`src/rtl/mem_ctrl_pkg.sv`:
```
// mem_ctrl_pkg: shared types and constants for the byte-serial memory controller.
//   state_e      controller FSM encoding (IDLE/READ/WRITE)
//   PORT_*       requester indices used by the arbiter and grant register
//   LEN_*        access length codes in bytes
//   req_t        request payload captured from the granted port
//   len_bytes()  maps a length code onto the number of byte cycles to run
package mem_ctrl_pkg;

  localparam int unsigned ADDR_W   = 32;
  localparam int unsigned DATA_W   = 32;
  localparam int unsigned LEN_BITS = 3;
  localparam int unsigned CNT_W    = 3;

  typedef enum logic [1:0] {
    ST_IDLE  = 2'd0,
    ST_READ  = 2'd1,
    ST_WRITE = 2'd2
  } state_e;

  localparam logic PORT_IF  = 1'b0;
  localparam logic PORT_MEM = 1'b1;

  localparam logic [LEN_BITS-1:0] LEN_B = 3'd1;
  localparam logic [LEN_BITS-1:0] LEN_H = 3'd2;
  localparam logic [LEN_BITS-1:0] LEN_W = 3'd4;

  typedef logic [3:0][7:0] word_bytes_t;

  typedef struct packed {
    logic                we;
    logic [ADDR_W-1:0]   addr;
    logic [DATA_W-1:0]   wdata;
    logic [LEN_BITS-1:0] len;
  } req_t;

  // 1, 2 and 3 run as-is; every other code becomes a full word.
  function automatic logic [CNT_W-1:0] len_bytes(input logic [LEN_BITS-1:0] len);
    case (len)
      LEN_B:   len_bytes = CNT_W'(LEN_B);
      LEN_H:   len_bytes = CNT_W'(LEN_H);
      3'd3:    len_bytes = CNT_W'(3);
      default: len_bytes = CNT_W'(LEN_W);
    endcase
  endfunction

endpackage

```
`src/rtl/mem_ctrl_arb.sv`:
```
// mem_ctrl_arb: two-way arbiter with a last-grant register.
// Build option: define MEM_CTRL_RR_EN for round-robin on ties; otherwise
// port 1 (memory stage) always wins a tie.
//   clk_i, rst_i  clock, synchronous active-high reset
//   en_i          a grant is taken this cycle if any request is present
//   req_i         request per port, index = PORT_IF / PORT_MEM
//   grant_c_o     combinational winner index
//   valid_c_o     combinational "some port is requesting"
//   last_o        registered index of the most recently granted port
module mem_ctrl_arb
  import mem_ctrl_pkg::*;
(
  input  logic       clk_i,
  input  logic       rst_i,
  input  logic       en_i,
  input  logic [1:0] req_i,
  output logic       grant_c_o,
  output logic       valid_c_o,
  output logic       last_o
);

  logic last_q;

  assign valid_c_o = |req_i;
  assign last_o    = last_q;

  // Winner selection; a lone requester always wins.
  always_comb begin
    grant_c_o = last_q;
    if (req_i[PORT_MEM] && req_i[PORT_IF]) begin
`ifdef MEM_CTRL_RR_EN
      grant_c_o = ~last_q;
`else
      grant_c_o = PORT_MEM;
`endif
    end else if (req_i[PORT_MEM]) begin
      grant_c_o = PORT_MEM;
    end else if (req_i[PORT_IF]) begin
      grant_c_o = PORT_IF;
    end
  end

  // Reset to PORT_IF so the first round-robin tie goes to the memory stage.
  always_ff @(posedge clk_i) begin
    if (rst_i) begin
      last_q <= PORT_IF;
    end else if (en_i && valid_c_o) begin
      last_q <= grant_c_o;
    end
  end

endmodule

```
`src/rtl/mem_ctrl.sv`:
```
// mem_ctrl: shares a byte-wide RAM bus between instruction fetch (port 0,
// read-only) and the memory stage (port 1, load/store). Each 1/2/3/4-byte
// access is split into byte cycles; reads are assembled little-endian.
// Build option: MEM_CTRL_RR_EN selects round-robin arbitration (see mem_ctrl_arb).
//   clk_in, rst_in, rdy_in           clock, sync active-high reset, global enable
//   if_re/addr/len -> if_rdata/done/busy          port 0
//   mem_re/we/addr/wdata/len -> mem_rdata/done/busy  port 1
//   ram_din -> ram_dout/ram_a/ram_wr               RAM bus (1-cycle read latency)
module mem_ctrl
  import mem_ctrl_pkg::*;
(
  input  logic                clk_in,
  input  logic                rst_in,
  input  logic                rdy_in,
  input  logic                if_re,
  input  logic [ADDR_W-1:0]   if_addr,
  input  logic [LEN_BITS-1:0] if_len,
  output logic [DATA_W-1:0]   if_rdata,
  output logic                if_done,
  output logic                if_busy,
  input  logic                mem_re,
  input  logic                mem_we,
  input  logic [ADDR_W-1:0]   mem_addr,
  input  logic [DATA_W-1:0]   mem_wdata,
  input  logic [LEN_BITS-1:0] mem_len,
  output logic [DATA_W-1:0]   mem_rdata,
  output logic                mem_done,
  output logic                mem_busy,
  input  logic [7:0]          ram_din,
  output logic [7:0]          ram_dout,
  output logic [ADDR_W-1:0]   ram_a,
  output logic                ram_wr
);

  state_e            state_q;
  logic              grant_q;
  logic [ADDR_W-1:0] base_q;
  logic [CNT_W-1:0]  cnt_q;
  logic [CNT_W-1:0]  n_q;
  word_bytes_t       wdata_q;
  word_bytes_t       buf_q;
  word_bytes_t       buf_d;
  logic [DATA_W-1:0] if_rdata_q;
  logic [DATA_W-1:0] mem_rdata_q;
  logic              if_done_q;
  logic              mem_done_q;
  logic              if_busy_q;
  logic              mem_busy_q;
  logic [ADDR_W-1:0] ram_a_q;
  logic [7:0]        ram_dout_q;
  logic              ram_wr_q;

  req_t              if_req_c;
  req_t              mem_req_c;
  req_t              sel_req_c;
  logic [1:0]        req_vec_c;
  logic              grant_c;
  logic              valid_c;
  logic [CNT_W-1:0]  cnt_inc_c;

  // A port whose done is showing is not re-granted in that same cycle.
  assign req_vec_c[PORT_IF]  = if_re & ~if_done_q;
  assign req_vec_c[PORT_MEM] = (mem_re | mem_we) & ~mem_done_q;
  assign cnt_inc_c           = cnt_q + CNT_W'(1);

  // Request payloads; port 0 never writes.
  always_comb begin
    if_req_c        = '0;
    if_req_c.addr   = if_addr;
    if_req_c.len    = if_len;
    mem_req_c       = '0;
    mem_req_c.we    = mem_we;
    mem_req_c.addr  = mem_addr;
    mem_req_c.wdata = mem_wdata;
    mem_req_c.len   = mem_len;
    sel_req_c       = (grant_c == PORT_MEM) ? mem_req_c : if_req_c;
  end

  // ram_din carries the byte addressed in the previous READ cycle.
  always_comb begin
    buf_d = buf_q;
    if (cnt_q != '0) begin
      buf_d[2'(cnt_q - CNT_W'(1))] = ram_din;
    end
  end

  mem_ctrl_arb u_arb (
    .clk_i     (clk_in),
    .rst_i     (rst_in),
    .en_i      (rdy_in && (state_q == ST_IDLE)),
    .req_i     (req_vec_c),
    .grant_c_o (grant_c),
    .valid_c_o (valid_c),
    .last_o    (grant_q)
  );

  // Controller FSM with registered bus and port outputs; rdy_in low freezes all.
  always_ff @(posedge clk_in) begin
    if (rst_in) begin
      state_q     <= ST_IDLE;
      base_q      <= '0;
      cnt_q       <= '0;
      n_q         <= '0;
      wdata_q     <= '0;
      buf_q       <= '0;
      if_rdata_q  <= '0;
      mem_rdata_q <= '0;
      if_done_q   <= 1'b0;
      mem_done_q  <= 1'b0;
      if_busy_q   <= 1'b0;
      mem_busy_q  <= 1'b0;
      ram_a_q     <= '0;
      ram_dout_q  <= '0;
      ram_wr_q    <= 1'b0;
    end else if (rdy_in) begin
      if_done_q  <= 1'b0;
      mem_done_q <= 1'b0;
      case (state_q)
        ST_IDLE: begin
          if (valid_c) begin
            base_q     <= sel_req_c.addr;
            n_q        <= len_bytes(sel_req_c.len);
            cnt_q      <= '0;
            wdata_q    <= sel_req_c.wdata;
            buf_q      <= '0;
            ram_a_q    <= sel_req_c.addr;
            if_busy_q  <= (grant_c == PORT_IF);
            mem_busy_q <= (grant_c == PORT_MEM);
            if (sel_req_c.we) begin
              state_q    <= ST_WRITE;
              ram_wr_q   <= 1'b1;
              ram_dout_q <= sel_req_c.wdata[7:0];
            end else begin
              state_q    <= ST_READ;
            end
          end
        end
        ST_READ: begin
          cnt_q   <= cnt_inc_c;
          buf_q   <= buf_d;
          ram_a_q <= base_q + ADDR_W'(cnt_inc_c);
          if (cnt_q == n_q) begin
            state_q    <= ST_IDLE;
            if_busy_q  <= 1'b0;
            mem_busy_q <= 1'b0;
            if (grant_q == PORT_MEM) begin
              mem_rdata_q <= buf_d;
              mem_done_q  <= 1'b1;
            end else begin
              if_rdata_q  <= buf_d;
              if_done_q   <= 1'b1;
            end
          end
        end
        ST_WRITE: begin
          if (cnt_inc_c == n_q) begin
            state_q    <= ST_IDLE;
            ram_wr_q   <= 1'b0;
            if_busy_q  <= 1'b0;
            mem_busy_q <= 1'b0;
            mem_done_q <= (grant_q == PORT_MEM);
            if_done_q  <= (grant_q == PORT_IF);
          end else begin
            cnt_q      <= cnt_inc_c;
            ram_a_q    <= base_q + ADDR_W'(cnt_inc_c);
            ram_dout_q <= wdata_q[2'(cnt_inc_c)];
          end
        end
        default: state_q <= ST_IDLE;
      endcase
    end
  end

  // Strobes are masked while frozen; the held values reappear once rdy_in returns.
  assign ram_wr    = ram_wr_q & rdy_in;
  assign if_done   = if_done_q & rdy_in;
  assign mem_done  = mem_done_q & rdy_in;
  assign ram_a     = ram_a_q;
  assign ram_dout  = ram_dout_q;
  assign if_rdata  = if_rdata_q;
  assign mem_rdata = mem_rdata_q;
  assign if_busy   = if_busy_q;
  assign mem_busy  = mem_busy_q;

endmodule

```
`config.mk`:
```
export PLATFORM = asap7
export DESIGN_NAME = mem_ctrl
export DESIGN_NICKNAME = d
export VERILOG_FILES = /design/src/rtl/mem_ctrl_pkg.sv /design/src/rtl/mem_ctrl_arb.sv /design/src/rtl/mem_ctrl.sv
export SDC_FILE = /design/constraint.sdc
export NUM_CORES = 1
export LEC_CHECK = 0
export BUFFER_PORTS_ARGS = -buffer_cell BUFx2_ASAP7_75t_R
export CORE_MARGIN = 1
export CORE_UTILIZATION = 57
export CORNER = TC
export CTS_CLUSTER_SIZE = 16
export DETAILED_ROUTE_END_ITERATION = 6
export GPL_ROUTABILITY_DRIVEN = 0
export PLACE_DENSITY = 0.82
export SLEW_MARGIN = 20
export SYNTH_ARGS = -nofsm -noshare
export SYNTH_HDL_FRONTEND = slang
export SYNTH_HIERARCHICAL = 1
export SYNTH_MINIMUM_KEEP_SIZE = 0
export SYNTH_SLANG_ARGS = --single-unit
```
`constraint.sdc`:
```
# times in ps, capacitances in fF
create_clock -name clk_in -period 674 [get_ports clk_in]
set_input_delay 67.4 -clock clk_in [delete_from_list [all_inputs] [get_ports clk_in]]
set_output_delay 67.4 -clock clk_in [all_outputs]
set_load 3 [all_outputs]
```
==> flow_summary.ini, run 1 <==
[yosys]
synth_cell_type_count = 36
synth_area_leaders = DFFHQNx1 37%, OA211x2 10%, NAND2x1 7.5%
syn-num-nets = 1488
synth_area_um2 = 167
synth_comb_area_leader = compound AO/OA/AOI/OAI gates
yosysSeqAreaShare = 0.374
yosysTopAreaCell = DFFHQNx1
synth_seq_cells = 214
synth_compound_area_frac = 0.268
synth-adder-area-share = 0.00245
synthSimpleGateAreaFrac = 0.236
synth-xor-area-share = 0.0194
postSynthCellCount = 1370
synth_top_area_frac = 0.374
synth.avg_cell_area_um2 = 0.122
synth_warnings = 33

[clock_tree]
clkSlewWorstSetupHoldPaths_ps = 16
cts_buffers = 25
clockBufferDepth = 3
ctsResizeCount = 0
clock-sinks = 214
cts_tree = built
h-tree-depth = 1
clock_latency_ps = 99
clockRootBuffer = BUFx4
holdBufCountCts = 0
postCtsSetupBuffers = 0

[floorplanning]
io_pins = 225
dieArea_um2 = 365
core-area_um2 = 290
die_h_um = 19.1
start_util = 0.574
die_w_um = 19.1
num_rows = 63

[critical_path]
crit_arrival_ps = 627
critPathKind = reg2reg
rr_worst_depth = 13
r2r-end = ram_a[31]$_SDFFE_PP0P_
endpoint = ram_a[31]$_SDFFE_PP0P_
rrSetupSlack_ps = 125
critPathCaptureType = flip-flop
cp-start-kind = flip-flop
crit_fanout = 13
startpoint = cnt_q[0]$_SDFFE_PP0P_
required_ps = 751
timing.rr.start = cnt_q[0]$_SDFFE_PP0P_

[timing]
skew_ps = 8.18
hold_viol = 0
rsz0062_at_grt = false
finalSetupViolCount = 0
finalCritPeriodShare = 0.815
slew_headroom = -0.255
worstMarginPinSlew_ps = 401
fin_crit_ps = 549
final-max-slew-violation-count = 60
setup-tns-final_ps = 0
fmax_mhz = 1820

[outcome]
violations = max-slew violations
status = finished with violations

[drt]
vias = 12670
postRouteAntennaNets = 0
drcViolationCount = 0
wire_per_inst_um = 2.14
drt_iter0_markers = 488
first_pass_iters = 4
viasPerCell = 7.61
wl_mm = 3.57

[global_routing]
grt_max_degree = 152
gr-total-overflow = 0
grt_pass1_vias = 11296
grt_pass1_wl_mm = 5.61
track_usage = 0.116

[place]
dp_cells = 1618
port_buffers = 224
hpwl_mm = 2.48

[pwr]
irDropWorstVdd_mv = 2.04
leakage_nw = 171
powerDensity_nw_per_um2 = 4810

[cells_and_area]
layout-drive-gt1-share = 0.384
fin_nets = 1641
insertedDiodeCount = 0
stdcell_count = 1666
area_delta_synth_final_pct = 11.7

[min_path]
hold_class = in2reg

[run]
drv_cap = 0
[final cells by class]
| cell class | count | area (µm²) |
|---|---|---|
| clock buffer | 43 | 5.99 |
| sequential | 214 | 62.4 |
| inverter | 191 | 8.40 |
| timing repair buffer | 239 | 18.1 |
| tap | 126 | 3.67 |
| fill | 1507 | 104 |
| multi-input combinational | 852 | 87.6 |
| clock inverter | 1 | 0.0729 |
[cells by family (layout without fill, tap and decap cells)]
| kind of cell | count (synthesis) | after routing |
|---|---|---|
| simple gates | 436 | 436 |
| compound gates | 394 | 394 |
| buf+inv | 304 | 474 |
| flops | 214 | 214 |
| xor+xnor | 20 | 20 |
| fa+ha+maj | 2 | 2 |
[critical path, stage by stage (launching register included)]
cell and delay, ps:
DFFHQNx1 72, BUFx3 40, INVx1 46, AND2x2 33, NOR2x1 17, FAx1 40
INVx1 20, FAx1 32, INVx1 27, OR5x1 75, OR4x1 51, XNOR2x1 23
OA211x2 33, AOI211x1 15
[cells in the mapped netlist, drive strengths merged]
cell type / count
AND2: 79
AND3: 48
AND4: 8
AND5: 10
AO21: 99
AO22: 1
AO221: 11
AO31: 1
AO32: 33
AO33: 2
AOI21: 6
AOI211: 16
AOI22: 7
AOI221: 5
BUF: 113
DFFHQN: 214
FA: 2
INV: 191
NAND2: 143
NAND3: 1
NOR2: 80
NOR3: 3
OA21: 45
OA211: 145
OA31: 1
OAI21: 22
OR2: 14
OR3: 26
OR4: 15
OR5: 9
XNOR2: 9
XOR2: 11
[metal layers]
| layer | track usage | wire [µm] | up-vias |
|---|---|---|---|
| M1 | - | - | 4970 |
| M2 | 0.286 | 1370 | 6620 |
| M3 | 0.218 | 1620 | 909 |
| M4 | 0.0319 | 428 | 171 |
| M5 | 0.0296 | 146 | 0 |
| M6 | 0 | 0 | 0 |
| M7 | 0 | 0 | - |
[worst min-delay path by stage]
stage / from / endpoint / depth (start not counted)
after floorplan: ram_a[31]$_SDFFE_PP0P_ / ram_a[31]$_SDFFE_PP0P_ / 1
after global placement: ram_a[2]$_SDFFE_PP0P_ / ram_a[2]$_SDFFE_PP0P_ / 1
after detailed placement: ram_a[2]$_SDFFE_PP0P_ / ram_a[2]$_SDFFE_PP0P_ / 1
after CTS: mem_wdata[16] / wdata_q[16]$_SDFFE_PP0P_ / 3
after global routing: mem_wdata[21] / wdata_q[21]$_SDFFE_PP0P_ / 3
final: mem_wdata[16] / wdata_q[16]$_SDFFE_PP0P_ / 3
[metrics by stage]
step | hold WS [ps] | total power, W | setup WS, ps | instance area, µm² | util
CTS | 4.53 | 0.000896 | 128 | 186 | 0.639
floorplan | 56.4 | 0.000578 | 154 | 167 | -
global route | 1.48 | 0.000919 | 101 | 186 | 0.641
global placement | 58.4 | 0.000611 | 138 | 180 | 0.618
finish | 6.99 | 0.000896 | 125 | 186 | 0.641
detailed placement | 58.5 | 0.000613 | 129 | 180 | 0.618
[cells in the final DEF, fill, tap and decap left out, types with 2 or more instances in the layout]
cell,instances
OAI21x1,22
NAND2x1,143
AND4x1,8
AO32x1,33
AOI211x1,16
OA211x2,145
AO21x1,98
NOR2x1,80
XNOR2x1,2
FAx1,2
OR4x1,15
OA21x2,45
AND2x2,79
BUFx2,234
BUFx3,8
AND5x1,10
BUFx6f,7
BUFx4,3
AOI21x1,6
BUFx10,2
XNOR2x2,7
OR5x1,9
BUFx4f,6
AOI221x1,5
OR2x2,14
NOR3x1,3
XOR2x2,11
OR3x1,26
BUFx8,22
AO33x2,2
INVx1,189
DFFHQNx1,214
AND3x1,48
INVx3,2
AOI22x1,7
AO221x1,11
[flip-flops by register name, summed over array words and instances (netlist names), 2 cells and up]
| register | count |
|---|---|
| base_q | 32 |
| buf_q | 32 |
| if_rdata | 32 |
| mem_rdata | 32 |
| ram_a | 32 |
| wdata_q | 32 |
| ram_dout | 8 |
| cnt_q | 3 |
| n_q | 3 |
| state_q | 2 |
[report_power, final]
| part | switching, W | total (W) | internal, W |
|---|---|---|---|
| Sequential | 0.0000198 | 0.000429 | 0.000410 |
| Combinational | 0.0000914 | 0.000175 | 0.0000833 |
| Clock | 0.000131 | 0.000292 | 0.000161 |
| Total | 0.000242 | 0.000896 | 0.000654 |
No activity file was read; power rests on OpenSTA's default activity.
==> inputs of run 2 (changes only) <==
--- a/config.mk
+++ b/config.mk
@@ -5,14 +5,15 @@
 export SDC_FILE = /design/constraint.sdc
 export NUM_CORES = 1
 export LEC_CHECK = 0
+export ABC_AREA = 1
 export BUFFER_PORTS_ARGS = -buffer_cell BUFx2_ASAP7_75t_R
 export CORE_MARGIN = 1
-export CORE_UTILIZATION = 57
+export CORE_UTILIZATION = 58
 export CORNER = TC
 export CTS_CLUSTER_SIZE = 16
 export DETAILED_ROUTE_END_ITERATION = 6
 export GPL_ROUTABILITY_DRIVEN = 0
-export PLACE_DENSITY = 0.82
+export PLACE_DENSITY = 0.83
 export SLEW_MARGIN = 20
 export SYNTH_ARGS = -nofsm -noshare
 export SYNTH_HDL_FRONTEND = slang
==> constraint.sdc (replaced) <==
# times in ps, capacitances in fF
create_clock -name clk_in -period 515 [get_ports clk_in]
set_input_delay 51.5 -clock clk_in [delete_from_list [all_inputs] [get_ports clk_in]]
set_output_delay 51.5 -clock clk_in [all_outputs]
set_load 3 [all_outputs]
==> run 2 against run 1 <==
The flow now finishes without violations; synthesized cell count rose by 4.2%; critical path depth rose by 3; die area rose by 0.23%; clock power rose by 35%; maximum frequency rose by 24%; largest cell class unchanged; global-route usage rose by 0.32 points.
==> flow_summary.ini, run 2 <==
[drt]
drcViolationCount = 0
drt_iter0_markers = 212
postRouteAntennaNets = 0
vias = 12629
wire_per_inst_um = 2.05
first_pass_iters = 4
wl_mm = 3.65
viasPerCell = 7.11

[timing]
final-max-slew-violation-count = 0
rsz0062_at_grt = false
fin_crit_ps = 443
finalSetupViolCount = 0
slew_headroom = 0.440
hold_viol = 0
skew_ps = 7.17
setup-tns-final_ps = 0
finalCritPeriodShare = 0.860
worstMarginPinSlew_ps = 179
fmax_mhz = 2260

[yosys]
syn-num-nets = 1545
synth_seq_cells = 214
synth_top_area_frac = 0.367
synthFlopType = DFFHQNx1
ys_async_sr_fraction = 0
synth_cell_type_count = 31
synth_area_um2 = 170
synth_area_leaders = DFFHQNx1 37%, OA21x2 13%, AO21x1 6.9%
yosysTopAreaCell = DFFHQNx1
ys_top_cells_by_count = 248 x INVx1, 214 x DFFHQNx1, 213 x OA21x2, 134 x AO21x1, 89 x AND2x2
synth.avg_cell_area_um2 = 0.119
postSynthCellCount = 1427
yosysSeqAreaShare = 0.367
synth_warnings = 33
synth.most_common_cell = INVx1

[global_routing]
grt_util_m3 = 0.230
grtUsagem2 = 0.280
gr-total-overflow = 0
top_usage_layer = M2
grt_max_degree = 92
track_usage = 0.119
grt_pass1_vias = 11880
grt_pass1_wl_mm = 5.77
m4_usage = 0.0398

[cells_and_area]
utilization = 0.666
regArea_um2 = 62.4
final_cell_mix = 262 x BUFx2, 245 x INVx1, 214 x DFFHQNx1
multi_input_area_um2 = 88.3
mostFrequentLayoutCell = BUFx2
fin_nets = 1754
insertedDiodeCount = 0
area_delta_synth_final_pct = 13.6
layout-drive-gt1-share = 0.422
nFillCells = 1540

[clock_tree]
clock_latency_ps = 97
cts_tree = built
holdBufCountCts = 27
ctsResizeCount = 0
cts_buffers = 26
postCtsSetupBuffers = 0
clock-sinks = 214
h-tree-depth = 1
clockRootBuffer = BUFx4
clockBufferDepth = 3
clkSlewWorstSetupHoldPaths_ps = 16

[outcome]
status = complete, no violations

[floorplanning]
die_h_um = 19.1
die_w_um = 19.1
start_util = 0.586
io_pins = 225
core-area_um2 = 290
num_rows = 63
dieArea_um2 = 366

[critical_path]
rr_worst_depth = 16
rrSetupSlack_ps = 72
crit_chain = INVx4 -> NOR2x2 -> INVx2 -> NAND2x2 -> INVx1 -> FAx1 -> INVx1 -> FAx1 -> AND2x2 -> NAND2x1 -> NOR2x1 -> NAND2x1 -> XOR2x2 -> AO21x1 -> NAND2x1 -> AOI21x1
cp-start-kind = flip-flop
cp_slowest_cell = DFFHQNx1
required_ps = 593
timing.rr.start = cnt_q[0]$_SDFFE_PP0P_
crit_arrival_ps = 520
critPathKind = reg2reg
r2r-end = ram_a[19]$_SDFFE_PP0P_
crit_fanout = 7
critPathCaptureType = flip-flop
crit_top_cell = NAND2x1
max_stage_delay_ps = 73

[place]
hpwl_mm = 2.56
port_buffers = 224

[pwr]
fin_total_pwr_w = 0.00138
leakage_nw = 177
irDropWorstVdd_mv = 3.47
powerDensity_nw_per_um2 = 7120

[min_path]
hold_class = in2reg
hold_depth = 4
hold_start = if_addr[13]
hold_end = base_q[13]$_SDFFE_PP0P_

[run]
drv_cap = 0
## run 2: report_power, final
| part | switching, W | internal, W | leakage (nW) |
|---|---|---|---|
| logic | 0.000214 | 0.000169 | 121 |
| clock network | 0.000173 | 0.000221 | 8.13 |
| registers | 0.0000327 | 0.000566 | 47.6 |
| total | 0.000419 | 0.000956 | 177 |
## run 2: cell type report
class / instances / share of cell area
Multi-Input combinational cell: 862 / 0.457
Timing Repair Buffer: 277 / 0.110
Tap cell: 126 / 0.0190
Inverter: 255 / 0.0589
Sequential cell: 214 / 0.323
Clock buffer: 43 / 0.0323
## run 2: worst max-delay path by stage
stage / start / end
after floorplan: cnt_q[0]$_SDFFE_PP0P_ / ram_a[19]$_SDFFE_PP0P_
after global placement: cnt_q[0]$_SDFFE_PP0P_ / ram_a[19]$_SDFFE_PP0P_
after detailed placement: cnt_q[0]$_SDFFE_PP0P_ / ram_a[19]$_SDFFE_PP0P_
after CTS: cnt_q[0]$_SDFFE_PP0P_ / ram_a[19]$_SDFFE_PP0P_
after global routing: cnt_q[0]$_SDFFE_PP0P_ / ram_a[19]$_SDFFE_PP0P_
final: cnt_q[0]$_SDFFE_PP0P_ / ram_a[19]$_SDFFE_PP0P_
## run 2: metrics by stage
step	worst slack, ps	area (µm²)	instances	hold slack (ps)
finish	72.2	193	1777	1.70
global route	52.4	193	1777	0.535
floorplan	91.1	170	1427	46.2
detailed placement	78.3	184	1702	53.8
global placement	86.1	184	1702	52.5
CTS	73.2	192	1772	0.553
## run 2: routing by layer
metal  vias up  wire [µm]
M1        5060          -
M2        6594       1370
M3         822       1670
M4         153        459
M5           0        139
M6           0          0
M7           -          0
## run 2: worst max-delay path: cells and delay by family (launching register included)
kind | cells | cell delay [ps]
DFF | 1 | 73
buffers and inverters | 4 | 70
xor gates and xnor gates | 1 | 37
and+or+nand+nor | 7 | 144
AOI/OAI and AO/OA | 2 | 33
adders and majority gates | 2 | 65
## run 2: cell families after synthesis
| logic type | count (synthesis) | synth area share |
|---|---|---|
| xor gates and xnor gates | 17 | 0.0161 |
| buffers and inverters | 351 | 0.114 |
| DFF | 214 | 0.367 |
| adders and majority gates | 2 | 0.00240 |
| AOI/OAI and AO/OA | 545 | 0.337 |
| and+or+nand+nor | 298 | 0.164 |
==> inputs of run 3 (changes only) <==
--- a/config.mk
+++ b/config.mk
@@ -6,14 +6,14 @@
 export NUM_CORES = 1
 export LEC_CHECK = 0
 export ABC_AREA = 1
-export BUFFER_PORTS_ARGS = -buffer_cell BUFx2_ASAP7_75t_R
 export CORE_MARGIN = 1
-export CORE_UTILIZATION = 58
+export CORE_UTILIZATION = 60
 export CORNER = TC
 export CTS_CLUSTER_SIZE = 16
 export DETAILED_ROUTE_END_ITERATION = 6
+export DONT_BUFFER_PORTS = 1
 export GPL_ROUTABILITY_DRIVEN = 0
-export PLACE_DENSITY = 0.83
+export PLACE_DENSITY = 0.78
 export SLEW_MARGIN = 20
 export SYNTH_ARGS = -nofsm -noshare
 export SYNTH_HDL_FRONTEND = slang
==> constraint.sdc (replaced) <==
# times in ps, capacitances in fF
create_clock -name clk_in -period 515 [get_ports clk_in]
set_input_delay 0 -clock clk_in [delete_from_list [all_inputs] [get_ports clk_in]]
set_output_delay 0 -clock clk_in [all_outputs]
set_load 3 [all_outputs]
==> run 3 against run 2 <==
Sequential cell count stayed put; critical endpoint is now ram_a[27]$_SDFFE_PP0P_; clock skew increased by 1.9 ps; power is 7.5% higher.
==> flow_summary.ini, run 3 (synthesis results as in run 2) <==
[global_routing]
top_usage_layer = M2
grt_max_degree = 96
grt_pass1_wl_mm = 6.19
grt_util_m3 = 0.263
grt_pass1_vias = 12501
track_usage = 0.130
gr-total-overflow = 0
grtUsagem2 = 0.302
m4_usage = 0.0327

[place]
hpwl_mm = 2.43
port_buffers = 0

[clock_tree]
ctsResizeCount = 0
h-tree-depth = 1
clkSlewWorstSetupHoldPaths_ps = 16
clock-sinks = 214
postCtsSetupBuffers = 0
clockBufferDepth = 3
clock_latency_ps = 98
clockRootBuffer = BUFx4
cts_buffers = 26
cts_tree = built

[floorplanning]
die_w_um = 18.8
die_h_um = 18.8
io_pins = 225
core-area_um2 = 281
num_rows = 62
dieArea_um2 = 355
start_util = 0.605

[timing]
finalCritPeriodShare = 0.955
worstMarginPinSlew_ps = 226
rsz0062_at_grt = false
slew_headroom = 0.295
hold_viol = 0
skew_ps = 9.10
finalSetupViolCount = 0
setup-tns-final_ps = 0
fin_crit_ps = 492
fmax_mhz = 2030
final-max-slew-violation-count = 0

[min_path]
hold_class = in2reg

[cells_and_area]
utilization = 0.748
fin_nets = 1983
layout-drive-gt1-share = 0.494
nFillCells = 1214
final_cell_mix = 493 x BUFx2, 245 x INVx1, 214 x DFFHQNx1
area_delta_synth_final_pct = 23.6
insertedDiodeCount = 0
mostFrequentLayoutCell = BUFx2

[outcome]
status = complete, no violations

[drt]
vias = 14513
wl_m3_mm = 2.16
wire_per_inst_um = 2.17
first_pass_iters = 4
wl_mm = 4.36
viasPerCell = 7.22
postRouteAntennaNets = 0
drcViolationCount = 0
wl_m2_mm = 1.47
wl_m4_um = 526
drt_iter0_markers = 276

[critical_path]
crit_chain = BUFx3 -> NOR2x2 -> BUFx3 -> XOR2x2 -> NOR2x1 -> NAND2x2 -> OAI21x1 -> BUFx3 -> AOI21x1 -> BUFx2 -> OAI21x1 -> BUFx2 -> AOI21x1 -> BUFx2
crit_fanout = 46
crit_arrival_ps = 575
cp_top_family = buffers and inverters
rrSetupSlack_ps = 23
cp_slowest_cell = DFFHQNx1
critPathCaptureType = flip-flop
cp-start-kind = flip-flop
path_buf_inv = 6
required_ps = 598
critPathKind = reg2reg
max_stage_delay_ps = 73

[pwr]
irDropWorstVdd_mv = 3.08
leakage_nw = 192
powerDensity_nw_per_um2 = 7030

[run]
drv_cap = 0
-- run 3: power by group --
| part | total, W | switching (W) | internal, W |
|---|---|---|---|
| Combinational | 0.000459 | 0.000240 | 0.000219 |
| Clock | 0.000420 | 0.000182 | 0.000239 |
| Sequential | 0.000599 | 0.0000334 | 0.000566 |
| Total | 0.00148 | 0.000455 | 0.00102 |
-- run 3: cell type report --
type,count,area [µm²],area share
Timing Repair Buffer,506,37.7,0.179
Sequential cell,214,62.4,0.297
Multi-Input combinational cell,862,88.3,0.420
Clock buffer,47,6.75,0.0321
Tap cell,124,3.62,0.0172
Clock inverter,1,0.0729,0.000347
Inverter,255,11.4,0.0542
-- run 3: tightest hold or removal path, cell delays in order --
cell and delay [ps]:
BUFx2 13, BUFx2 16, AO21x1 16, BUFx2 16, OA211x2 21, BUFx2 17
-- run 3: layer usage --
layer / part of all wire / vias to the layer above
M7: 0 / -
M6: 0 / 0
M5: 0.045 / 0
M4: 0.12 / 194
M3: 0.50 / 1115
M2: 0.34 / 7681
M1: - / 5523
-- run 3: worst paths after layout --
check,endpoint,cells past startpoint,start
max,ram_a[27]$_SDFFE_PP0P_,14,cnt_q[0]$_SDFFE_PP0P_
min,wdata_q[21]$_SDFFE_PP0P_,6,mem_wdata[21]
max reg2reg,ram_a[27]$_SDFFE_PP0P_,14,cnt_q[0]$_SDFFE_PP0P_
min reg2reg,base_q[30]$_SDFFE_PP0P_,1,base_q[30]$_SDFFE_PP0P_
-- run 3: what timing repair did --
item,in CTS,in global routing
hold buffers,305,180
endpoints found under the hold margin,214,173
setup endpoints to repair,0,0
-- run 3: through the flow --
stage                     area (µm²)  std cells  setup WS [ps]  power [W]  hold slack, ps
after floorplan                  170       1427           91.1   0.000930           -5.29
final                            210       2009           23.2    0.00148            3.53
after detailed placement         168       1475           75.4   0.000951          -0.169
after global placement           168       1475           81.7   0.000949          -0.920
after global routing             210       2009           9.23    0.00152          -0.750
after CTS                        197       1828           36.3    0.00143           -59.1
